--- src/rtl/frq_div_pkg.sv ---
// Shared constants and helpers for the multi-channel frequency divider.
package frq_div_pkg;

    localparam int FRQ_DIV_WIDTH_DEF    = 8;
    localparam int FRQ_DIV_CHANNELS_DEF = 4;

    // Width of a channel index; a single channel still gets a 1-bit select.
    function automatic int ch_idx_w(input int n);
        return (n <= 1) ? 1 : $clog2(n);
    endfunction

endpackage

--- src/rtl/frq_div_channel.sv ---
// One divider channel: load register, up-counter, terminal pulse and optional square stage.
// Square stage is built only when MULTI_FRQ_DIV_SQUARE_EN is defined.
module frq_div_channel
    import frq_div_pkg::*;
#(
    parameter int WIDTH = FRQ_DIV_WIDTH_DEF
) (
    input  logic             clk,
    input  logic             rst,
    input  logic             en,
    input  logic             ld,
    input  logic [WIDTH-1:0] ld_val,
    output logic             co,
    output logic             sq
);

    logic [WIDTH-1:0] lv_q, lv_d;
    logic [WIDTH-1:0] cnt_q, cnt_d;
    logic             co_q, co_d;

    always_comb begin
        lv_d  = lv_q;
        cnt_d = cnt_q;
        co_d  = 1'b0;
        if (ld) begin
            lv_d  = ld_val;
            cnt_d = ld_val;
        end else if (en) begin
            // Terminal count reloads from lv, so lv = all-ones pulses every cycle.
            if (cnt_q == {WIDTH{1'b1}}) begin
                cnt_d = lv_q;
                co_d  = 1'b1;
            end else begin
                cnt_d = cnt_q + 1'b1;
            end
        end
    end

    always_ff @(posedge clk) begin
        if (!rst) begin
            lv_q  <= '0;
            cnt_q <= '0;
            co_q  <= 1'b0;
        end else begin
            lv_q  <= lv_d;
            cnt_q <= cnt_d;
            co_q  <= co_d;
        end
    end

    assign co = co_q;

`ifdef MULTI_FRQ_DIV_SQUARE_EN
    logic sq_q, sq_d;

    // A load freezes the square phase for that cycle.
    always_comb begin
        sq_d = ld ? sq_q : (sq_q ^ co_q);
    end

    always_ff @(posedge clk) begin
        if (!rst) begin
            sq_q <= 1'b0;
        end else begin
            sq_q <= sq_d;
        end
    end

    assign sq = sq_q;
`else
    assign sq = 1'b0;
`endif

endmodule

--- src/rtl/multi_frq_div.sv ---
// Multi-channel programmable divider: load decode, channel array and output mux.
// MULTI_FRQ_DIV_SQUARE_EN enables the per-channel square outputs and the sel mux leg.
module multi_frq_div
    import frq_div_pkg::*;
#(
    parameter int WIDTH    = FRQ_DIV_WIDTH_DEF,
    parameter int CHANNELS = FRQ_DIV_CHANNELS_DEF
) (
    input  logic                              clk,
    input  logic                              rst,
    input  logic                              en,
    input  logic                              ld,
    input  logic [ch_idx_w(CHANNELS)-1:0]     ld_ch,
    input  logic [WIDTH-1:0]                  ld_val,
    input  logic [ch_idx_w(CHANNELS)-1:0]     out_ch,
    input  logic                              sel,
    output logic [CHANNELS-1:0]               co,
    output logic [CHANNELS-1:0]               sq,
    output logic                              out
);

    localparam int CH_W = ch_idx_w(CHANNELS);

    logic [CHANNELS-1:0] ld_dec;

    // Out-of-range channel indices match no channel, so they load nothing.
    always_comb begin
        ld_dec = '0;
        for (int i = 0; i < CHANNELS; i++) begin
            ld_dec[i] = ld && (ld_ch == CH_W'(i));
        end
    end

    for (genvar g = 0; g < CHANNELS; g++) begin : g_ch
        frq_div_channel #(
            .WIDTH (WIDTH)
        ) u_ch (
            .clk    (clk),
            .rst    (rst),
            .en     (en),
            .ld     (ld_dec[g]),
            .ld_val (ld_val),
            .co     (co[g]),
            .sq     (sq[g])
        );
    end

`ifdef MULTI_FRQ_DIV_SQUARE_EN
    always_comb begin
        out = 1'b0;
        for (int i = 0; i < CHANNELS; i++) begin
            if (out_ch == CH_W'(i)) out = sel ? sq[i] : co[i];
        end
    end
`else
    logic sel_unused;
    assign sel_unused = sel;

    always_comb begin
        out = 1'b0;
        for (int i = 0; i < CHANNELS; i++) begin
            if (out_ch == CH_W'(i)) out = co[i];
        end
    end
`endif

endmodule

--- config.mk ---
export PLATFORM = asap7
export DESIGN_NAME = multi_frq_div
export DESIGN_NICKNAME = d
export VERILOG_FILES = /design/src/rtl/frq_div_pkg.sv /design/src/rtl/frq_div_channel.sv /design/src/rtl/multi_frq_div.sv
export SDC_FILE = /design/constraint.sdc
export NUM_CORES = 1
export LEC_CHECK = 0
export BUFFER_PORTS_ARGS = -buffer_cell BUFx2_ASAP7_75t_R
export CORE_MARGIN = 3
export CORE_UTILIZATION = 42
export CORNER = WC
export CTS_CLUSTER_SIZE = 24
export DETAILED_ROUTE_END_ITERATION = 10
export MAX_ROUTING_LAYER = M5
export SLEW_MARGIN = 20
export SYNTH_ARGS = -nofsm -noshare
export SYNTH_HDL_FRONTEND = slang
export SYNTH_SLANG_ARGS = --single-unit
--- constraint.sdc ---
# times in ps, capacitances in fF
create_clock -name clk -period 414 [get_ports clk]
set_input_delay 62.1 -clock clk [delete_from_list [all_inputs] [get_ports clk]]
set_output_delay 62.1 -clock clk [all_outputs]
set_load 10 [all_outputs]
--- asap7_excerpts/config.mk ---
# Excerpt of asap7/config.mk
# The design's config.mk overrides what is set with ?=.
export DONT_USE_CELLS          = *x1p*_ASAP7* *xp*_ASAP7*
export DONT_USE_CELLS          += SDF* ICG*
export PLACE_DENSITY ?= 0.60
export MIN_ROUTING_LAYER       ?= M2
export MIN_CLK_ROUTING_LAYER   ?= M4
export MAX_ROUTING_LAYER       ?= M7
--- asap7_excerpts/tech.lef ---
# Excerpt of asap7/lef/asap7_tech_1x_201209.lef
LAYER M1
  TYPE ROUTING ;
  DIRECTION VERTICAL ;
  PITCH 0.036 ;
  WIDTH 0.018 ;
END M1
LAYER M2
  TYPE ROUTING ;
  DIRECTION HORIZONTAL ;
  WIDTH 0.018 ;
  PITCH 0.045 0.036 ;
END M2
LAYER M3
  TYPE ROUTING ;
  DIRECTION VERTICAL ;
  PITCH 0.036 ;
  WIDTH 0.018 ;
END M3
LAYER M4
  TYPE ROUTING ;
  DIRECTION HORIZONTAL ;
  PITCH 0.048 ;
  WIDTH 0.024 ;
END M4
LAYER M5
  TYPE ROUTING ;
  DIRECTION VERTICAL ;
  PITCH 0.048 ;
  WIDTH 0.024 ;
END M5
LAYER M6
  TYPE ROUTING ;
  DIRECTION HORIZONTAL ;
  PITCH 0.064 ;
  WIDTH 0.032 ;
END M6
LAYER M7
  TYPE ROUTING ;
  DIRECTION VERTICAL ;
  PITCH 0.064 ;
  WIDTH 0.032 ;
  TYPE ROUTING ;
  DIRECTION VERTICAL ;
END M7
# Excerpt of asap7/lef/asap7sc7p5t_28_R_1x_220121a.lef
SITE asap7sc7p5t
  CLASS CORE ;
  SIZE 0.054 BY 0.270 ;
END asap7sc7p5t
--- asap7_excerpts/setRC.tcl ---
# Excerpt of asap7/setRC.tcl
# Resistance in kohm and capacitance in fF, per um of wire. Final timing uses extracted values instead.
set_layer_rc -layer M2 -resistance 4.62311E-02 -capacitance 1.84542E-01
set_layer_rc -layer M3 -resistance 3.63251E-02 -capacitance 1.53955E-01
set_layer_rc -layer M4 -resistance 2.03083E-02 -capacitance 1.89434E-01
set_layer_rc -layer M5 -resistance 1.93005E-02 -capacitance 1.71593E-01
set_layer_rc -layer M6 -resistance 1.18619E-02 -capacitance 1.76146E-01
set_layer_rc -layer M7 -resistance 1.25311E-02 -capacitance 1.47030E-01
set_wire_rc -signal -resistance 3.23151E-02 -capacitance 1.73323E-01
set_wire_rc -clock -resistance 5.13971E-02 -capacitance 1.44549E-01
--- asap7_excerpts/cells.lib ---
/* Excerpt of the cell library that the flow read, with its values unchanged. Cells: for some kinds
   of gate, the type with the most instances after synthesis. It also covers part of the worst setup
   path after layout. Some of that path's arcs have their delay table, with only the index points
   near the path's slews and loads. Of an arc's conditions, only those that set its delay on the
   path are kept. Units and nominal conditions, the same in each file, are given once. Everything
   else is left out. */
/* asap7/lib/NLDM/asap7sc7p5t_AO_RVT_SS_nldm_211120.lib.gz */
library (asap7sc7p5t_AO_RVT_SS_nldm_211120) {
  delay_model : table_lookup;
  capacitive_load_unit (1,ff);
  leakage_power_unit : "1pW";
  time_unit : "1ps";
  voltage_unit : "1V";
  nom_temperature : 100;
  nom_voltage : 0.63;
  operating_conditions (PVT_0P63V_100C) {
    process : 1;
    temperature : 100;
    voltage : 0.63;
  }
  lu_table_template (delay_template_7x7_x1) {
    variable_1 : input_net_transition;
    variable_2 : total_output_net_capacitance;
  }
  cell (AO21x1_ASAP7_75t_R) {
    area : 0.08748;
    pin (Y) {
      direction : output;
      function : "(A1 * A2) + (B)";
      timing () {
        related_pin : "B";
        timing_sense : positive_unate;
        timing_type : combinational;
        when : "(!A1 * A2)";
        cell_fall (delay_template_7x7_x1) {
          index_1 ("10, 20, 40");
          index_2 ("0.72, 1.44, 2.88");
          values ( \
            "32.5565, 37.1781, 45.1118", \
            "34.9007, 39.5338, 47.4676", \
            "39.6074, 44.2429, 52.202" \
          );
        }
      }
    }
    pin (A1) {
      direction : input;
      capacitance : 0.514506;
    }
    pin (A2) {
      direction : input;
      capacitance : 0.528252;
    }
    pin (B) {
      direction : input;
      capacitance : 0.529141;
    }
  }
}
/* asap7/lib/NLDM/asap7sc7p5t_INVBUF_RVT_SS_nldm_220122.lib.gz */
library (asap7sc7p5t_INVBUF_RVT_SS_nldm_211120) {
  lu_table_template (delay_template_7x7_x1) {
    variable_1 : input_net_transition;
    variable_2 : total_output_net_capacitance;
  }
  cell (BUFx2_ASAP7_75t_R) {
    area : 0.0729;
    leakage_power () {
      value : 1885.9;
    }
    pin (Y) {
      direction : output;
      function : "A";
    }
    pin (A) {
      direction : input;
      capacitance : 0.5065;
    }
  }
  cell (BUFx3_ASAP7_75t_R) {
    area : 0.08748;
    pin (Y) {
      direction : output;
      function : "A";
      timing () {
        related_pin : "A";
        timing_sense : positive_unate;
        timing_type : combinational;
        cell_fall (delay_template_7x7_x1) {
          index_1 ("5, 10, 20, 40");
          index_2 ("5.76, 11.52");
          values ( \
            "33.8516, 43.8214", \
            "35.4588, 45.4512", \
            "39.1304, 49.1311", \
            "46.0787, 56.0753" \
          );
        }
      }
    }
    pin (A) {
      direction : input;
      capacitance : 0.587707;
    }
  }
  cell (INVx1_ASAP7_75t_R) {
    area : 0.04374;
    leakage_power () {
      value : 707.158;
    }
    pin (Y) {
      direction : output;
      function : "!A";
    }
    pin (A) {
      direction : input;
      capacitance : 0.578766;
    }
  }
}
/* asap7/lib/NLDM/asap7sc7p5t_OA_RVT_SS_nldm_211120.lib.gz */
library (asap7sc7p5t_OA_RVT_SS_nldm_211120) {
  lu_table_template (delay_template_7x7_x1) {
    variable_1 : input_net_transition;
    variable_2 : total_output_net_capacitance;
  }
  cell (OA211x2_ASAP7_75t_R) {
    area : 0.11664;
    pin (Y) {
      direction : output;
      function : "(A1 * B * C) + (A2 * B * C)";
      timing () {
        related_pin : "B";
        timing_sense : positive_unate;
        timing_type : combinational;
        when : "(A1 * A2 * C)";
        cell_fall (delay_template_7x7_x1) {
          index_1 ("5, 10, 20, 40");
          index_2 ("1.44, 2.88");
          values ( \
            "52.6754, 58.8834", \
            "54.3689, 60.5942", \
            "57.5715, 63.7942", \
            "64.5959, 70.8144" \
          );
        }
      }
    }
    pin (A1) {
      direction : input;
      capacitance : 0.452518;
    }
    pin (A2) {
      direction : input;
      capacitance : 0.481403;
    }
    pin (B) {
      direction : input;
      capacitance : 0.364942;
    }
    pin (C) {
      direction : input;
      capacitance : 0.375156;
    }
  }
}
/* asap7/lib/NLDM/asap7sc7p5t_SEQ_RVT_SS_nldm_220123.lib */
library (asap7sc7p5t_SEQ_RVT_SS_nldm_220123) {
  lu_table_template (delay_template_7x7) {
    variable_1 : input_net_transition;
    variable_2 : total_output_net_capacitance;
  }
  cell (DFFHQNx1_ASAP7_75t_R) {
    area : 0.2916;
    leakage_power () {
      value : 3148.24;
    }
    pin (QN) {
      direction : output;
      function : "IQN";
      timing () {
        related_pin : "CLK";
        timing_sense : non_unate;
        timing_type : rising_edge;
        cell_rise (delay_template_7x7) {
          index_1 ("20, 40");
          index_2 ("1.44, 2.88");
          values ( \
            "82.0118, 94.5251", \
            "88.81, 101.323" \
          );
        }
      }
    }
    pin (CLK) {
      direction : input;
      capacitance : 0.446638;
    }
    pin (D) {
      direction : input;
      capacitance : 0.524726;
    }
    ff (IQN,IQNN) {
      clocked_on : "CLK";
      next_state : "!D";
    }
  }
}
/* asap7/lib/NLDM/asap7sc7p5t_SIMPLE_RVT_SS_nldm_211120.lib.gz */
library (asap7sc7p5t_SIMPLE_RVT_SS_nldm_211120) {
  lu_table_template (delay_template_7x7_x1) {
    variable_1 : input_net_transition;
    variable_2 : total_output_net_capacitance;
  }
  cell (NAND2x1_ASAP7_75t_R) {
    area : 0.08748;
    pin (Y) {
      direction : output;
      function : "(!A) + (!B)";
      timing () {
        related_pin : "A";
        timing_sense : negative_unate;
        timing_type : combinational;
        cell_fall (delay_template_7x7_x1) {
          index_1 ("20, 40, 80, 160");
          index_2 ("0.72, 1.44, 2.88");
          values ( \
            "14.6827, 18.1063, 24.5065", \
            "18.3263, 22.4295, 29.7093", \
            "23.3257, 28.7459, 37.6811", \
            "28.8695, 36.6375, 48.7152" \
          );
        }
      }
    }
    pin (A) {
      direction : input;
      capacitance : 0.924899;
    }
    pin (B) {
      direction : input;
      capacitance : 0.924444;
    }
  }
}
After elaboration in Yosys (flattened, before gate mapping). Cells that the tools add are included.

Output and inout bits: 9. RAM bits: 0. Bits in read-only memories: 0. Bits in latches: 0. Register bits: 68. Memories: 0. Bits of input ports: 17. Logic and storage cells: 62.

Multiplexer cells: 20. Divide/modulo/power cells: 0. Eq/ne operators: 10. Bitwise logic cells: 2. Multipliers: 0. Shifts and indexed selects: 0. Order comparisons: 0. Reductions and logical operators: 14. Add/subtract/negate cells: 4.

Operators by type and width (number): 8-bit 2-to-1 mux (12); 8-bit by 1-bit adder with 8-bit output (second input constant) (4); 8-bit equality test (second input constant) (4); 3-bit OR reduction (4); 2-bit equality test (second input constant) (4); 1-bit 2-to-1 mux (8); 2-bit nonzero test (4); 2-bit by 1-bit equality test with 1-bit output (second input constant) (2); 1-bit logical AND (4); 2-bit logical NOT (2); 1-bit inverter (2).

Longest topological paths before layout.
Word-level depth: 5. Gate-level depth with buffers: 8. Mapped depth without buffers: 4.

By module. Synthesis repeated with hierarchy kept, for this count alone.

Cells, all modules: 494. Area total of the unflattened synthesis: 59.209 µm².

Modules (own cells, without submodules): frq_div_channel (sequential area each 4.957 µm², cells each 120, instances 4, area each 14.522 µm²); multi_frq_div (sequential area each 0.000 µm², cells each 14, instances 1, area each 1.123 µm²).

Worst setup path before layout. Ideal clock, no wire load.

Path kind: register to register. Start point: reg g_ch[3].u_ch.cnt_q[2]. End point: reg g_ch[3].u_ch.cnt_q[4]. Stages on the path, launching flop included: 8. Required time: 387.2 ps. Library setup time: 26.8 ps. Clock period less this slack: 411.2 ps. Data arrival time: 384.4 ps. Path slack: 2.8 ps. Cell sequence: DFFHQNx1 BUFx6f OR5x1 OR4x1 BUFx6f OAI22x1 OA211x2 BUFx6f.

Word-level cells in the longest chain between the ends: 4. Elaborated cells on any way between the ends: 5. Classes of those cells: add/sub (1); eq/ne (1); mux (3).

Ends and longest elaborated chain: from (decl) (RTL line frq_div_channel.sv:18) `logic [WIDTH-1:0] cnt_q, cnt_d;`; from (signal assigned) (RTL line frq_div_channel.sv:46) `cnt_q <= cnt_d;`; 8-bit by 1-bit adder with 8-bit output / 8-bit equality test (equally long branches) (RTL line frq_div_channel.sv:34, frq_div_channel.sv:30); 8-bit 2-to-1 mux (*) (RTL line frq_div_channel.sv:30) `if (cnt_q == {WIDTH{1'b1}}) begin`; 8-bit 2-to-1 mux (*) (RTL line frq_div_channel.sv:28) `end else if (en) begin`; 8-bit 2-to-1 mux (*) (RTL line frq_div_channel.sv:25) `if (ld) begin`.

Every way passes the cells marked *; elsewhere a longest branch is shown, timed or not. The select of a mux whose other input is x is not followed. A chain may end at the register's enable or synchronous reset.

Worst setup path in the final report.
Start point: reg g_ch[1].u_ch.co_q. End point: out out.

Word-level cells in the longest chain between the ends: 3.

Ends and longest elaborated chain: from (decl) (RTL line frq_div_channel.sv:19) `logic co_q, co_d;`; from (signal assigned) (RTL line frq_div_channel.sv:47) `co_q <= co_d;`; 1-bit 2-to-1 mux (3 in a row) (RTL line multi_frq_div.sv:62) `if (out_ch == CH_W'(i)) out = co[i];`; to (decl) (RTL line multi_frq_div.sv:19) `output logic out`.

No other way between the ends.

Use of the excerpt's cells after synthesis.
Cells by type: DFFHQNx1 (number 68, total area 19.829 µm²); BUFx2 (number 47, total area 3.426 µm²); INVx1 (number 43, total area 1.881 µm²); NAND2x1 (number 33, total area 2.887 µm²); OA211x2 (number 32, total area 3.732 µm²); AO21x1 (number 15, total area 1.312 µm²); BUFx3 (number 3, total area 0.262 µm²); types not in the excerpt (31) (number 210, total area 24.261 µm²); total (number 451, total area 57.591 µm²).

Worst setup path after layout, arc by arc. Loads are pin plus wire capacitance. Wire resistance can move a delay away from a plain table lookup.

Path kind: register to output. Launch clock arrival: 90.9 ps.

Arc by arc: DFFHQNx1 (timing arc CLK to QN, edges rise to rise, input wire delay 0.0 ps, slew at the input 32.8 ps, fanout 2, load capacitance 1.67 fF, cell delay 88.4 ps, arrival at the output 179.3 ps); NAND2x1 (timing arc A to Y, edges rise to fall, input wire delay 0.1 ps, slew at the input 42.3 ps, fanout 1, load capacitance 0.52 fF, cell delay 17.4 ps, arrival at the output 196.9 ps); OA211x2 (timing arc B to Y, edges fall to fall, input wire delay 0.0 ps, slew at the input 14.5 ps, fanout 1, load capacitance 0.60 fF, cell delay 52.2 ps, arrival at the output 249.0 ps); AO21x1 (timing arc B to Y, edges fall to fall, input wire delay 0.0 ps, slew at the input 20.0 ps, fanout 1, load capacitance 0.77 fF, cell delay 35.2 ps, arrival at the output 284.3 ps); BUFx3 (timing arc A to Y, edges fall to fall, input wire delay 0.1 ps, slew at the input 15.5 ps, fanout 1, load capacitance 10.36 fF, cell delay 44.6 ps, arrival at the output 328.9 ps).

Data arrival time: 330.4 ps. Required time: 351.9 ps. Path slack: 21.5 ps.

==> flow_summary.yaml <==
floorplanning:
  fp.dieW_um: 17.7
  ios: 26
  rows: 42
  die_area_um2: 314
  core_area_um2: 132
  start_util: 0.435
  die_h_um: 17.7
timing:
  clock_skew_ps: 5.54
  setup_viol: 0
  timing.final.crit_share: 0.948
  relSlewSlack: 0.322
  hold_viol_final: 0
  worstMarginPinSlew_ps: 217
  maxSlewViolCount: 0
  setup_ws_ps: 21.5
  setup_tns_ps: 0
  max_freq_ghz: 2.55
  min_period_ps: 393
  rsz0062_at_grt: "no"
finish:
  nFillCells: 659
  syn_to_final_growth_pct: 6.38
  final_cell_mix: "68 x DFFHQNx1, 54 x BUFx2, 43 x INVx1"
  num_antenna_cells: 0
  fin_nets: 480
  final_common_cell: "DFFHQNx1"
  fin_util: 0.463
  multi_input_comb_area_um2: 30.9
  seqCellArea_um2: 19.8
  drive_gt1_frac: 0.357
detailed_routing:
  wirelength_mm: 1.16
  routed-via-count: 3902
  dr_wl_m4_um: 99
  vias_per_cell: 7.07
  wl_m3_um: 534
  dr.pass1.iters: 4
  ant_nets: 0
  wl_per_cell_um: 2.10
  route.detailed.drc: 0
  drt_iter0_drc: 120
  wl_m2_um: 498
cts:
  numCtsBuffers: 9
  cts_setup_buffers: 0
  h-tree-depth: 3
  cts_tree: "built"
  root_buffer: "BUFx4"
  clk_latency_ps: 92
  clk_path_buf_depth: 2
  path_clk_slew_ps: 34
  cts.sinks: 68
logic_synthesis:
  syn_area_per_cell_um2: 0.128
  synth.top_cell.area_share: 0.344
  ys_seq_area_frac: 0.344
  synthTopCellsByArea: "DFFHQNx1 34%, OA211x2 6.5%, BUFx2 5.9%"
  ys.flop_type: "DFFHQNx1"
  syn_area_um2: 57.6
  synthArstFlopShare: 0
  netlist_instances: 451
  yosys_register_bits: 68
  yosysWarnings: 1
  synth_area_leader_cell: "DFFHQNx1"
  ys_types: 38
flow_run:
  max_cap_violations: 0
global_routing:
  grt_overflow: 0
  track_usage: 0.0592
  grt_pass1_vias: 3616
  grt_max_degree: 48
  grt_pass1_wl_mm: 1.86
placed_design:
  place_congestion: 0.563
  preCtsSetupSlack_ps: 22.8
  portBuffers: 20
  dpl.hpwl_um: 832
critical_path:
  worst_setup_path_start_kind: "flip-flop"
  cp_slowest_cell: "DFFHQNx1"
  startpoint: "g_ch[1].u_ch.co"
  cp_data_arrival_time_ps: 330
  r2r_start: "g_ch[3].u_ch.cnt_q[3]"
  cp-end-kind: "output port"
  path_cells: "NAND2x1 > OA211x2 > AO21x1 > BUFx3"
  cp.required_ps: 352
  path_max_fanout: 2
  crit_type: "reg2out"
  cpPeakStageDelay_ps: 88
pwr:
  power_density_mw_per_mm2: 5430
  leakage_nw: 691
  ir_drop_v: 0.00189
worst_hold_path:
  hp-start: "ld_val[0]"
  min_path_type: "in2reg"
outcome:
  outcome: "completed"
## critical path: cells and delay by family (launching register included)
family          cells  cell delay [ps]
flops               1               88
simple gates        1               17
compound gates      2               87
buf+inv             1               45
## final timing paths
check                                        endpoint  slack [ps]  depth (start not counted)
worst max-delay path                              out          21                          4
worst min-delay path            g_ch[3].u_ch.cnt_q[0]          15                          3
worst max register to register  g_ch[3].u_ch.cnt_q[0]          39                          4
worst min register to register   g_ch[0].u_ch.lv_q[0]          79                          1
## where the power goes
| part | internal, mW | switching [mW] | total (mW) |
|---|---|---|---|
| Sequential | 0.163 | 0.00522 | 0.168 |
| Combinational | 0.0251 | 0.0310 | 0.0566 |
| Clock | 0.0541 | 0.0538 | 0.108 |
## logic make-up after synthesis
| group | Yosys count | share of synthesized area |
|---|---|---|
| simple gates | 142 | 0.231 |
| compound gates | 132 | 0.289 |
| other cells | 1 | 0.000759 |
| flops | 68 | 0.344 |
| xor+xnor | 6 | 0.0167 |
| buf+inv | 102 | 0.118 |
## synthesized netlist by cell type, types with 8 or more instances
| cell type | count |
|---|---|
| AND3x1 | 18 |
| OA21x2 | 21 |
| OR2x2 | 8 |
| DFFHQNx1 | 68 |
| INVx1 | 43 |
| OA211x2 | 32 |
| OAI21x1 | 10 |
| BUFx2 | 47 |
| AND4x1 | 8 |
| NOR2x1 | 15 |
| AO21x1 | 15 |
| NAND2x1 | 33 |
| OR4x1 | 10 |
| OR3x1 | 25 |
| AOI21x1 | 20 |
| AND2x2 | 12 |
## routing by layer
metal | GRT usage | share of wire | vias up
M1 | - | - | 1587
M2 | 0.108 | 0.43 | 2118
M3 | 0.0808 | 0.46 | 171
M4 | 0.0176 | 0.085 | 26
M5 | 0.0162 | 0.025 | 0
M6 | - | 0 | 0
M7 | - | 0 | -
## per-stage QoR
step / cell area, µm² / std cells / total power, mW / hold slack, ps
floorplan: 57.7 / 454 / 0.223 / 74.4
global placement: 59.6 / 536 / 0.230 / 77.4
detailed placement: 59.6 / 536 / 0.231 / 77.6
CTS: 61.3 / 552 / 0.334 / 11.2
global route: 61.3 / 552 / 0.343 / 8.93
finish: 61.3 / 552 / 0.333 / 15.3
## layout make-up
cell class,count,area share
Multi-Input combinational cell,280,0.505
Sequential cell,68,0.324
Timing Repair Buffer,57,0.0707
Tap cell,84,0.0400
Inverter,43,0.0307
Clock buffer,16,0.0276
Tie cell,4,0.00286
## flip-flops by register name (all words and copies together), names as in the netlist
register	count
g_ch.u_ch.cnt_q	32
g_ch.u_ch.co	4
g_ch.u_ch.lv_q	32
## what timing repair did
action,CTS,global route
hold buffers,0,0
setup endpoints to repair,0,1
resized for setup,0,1
Power figures use the tool's default switching activity.
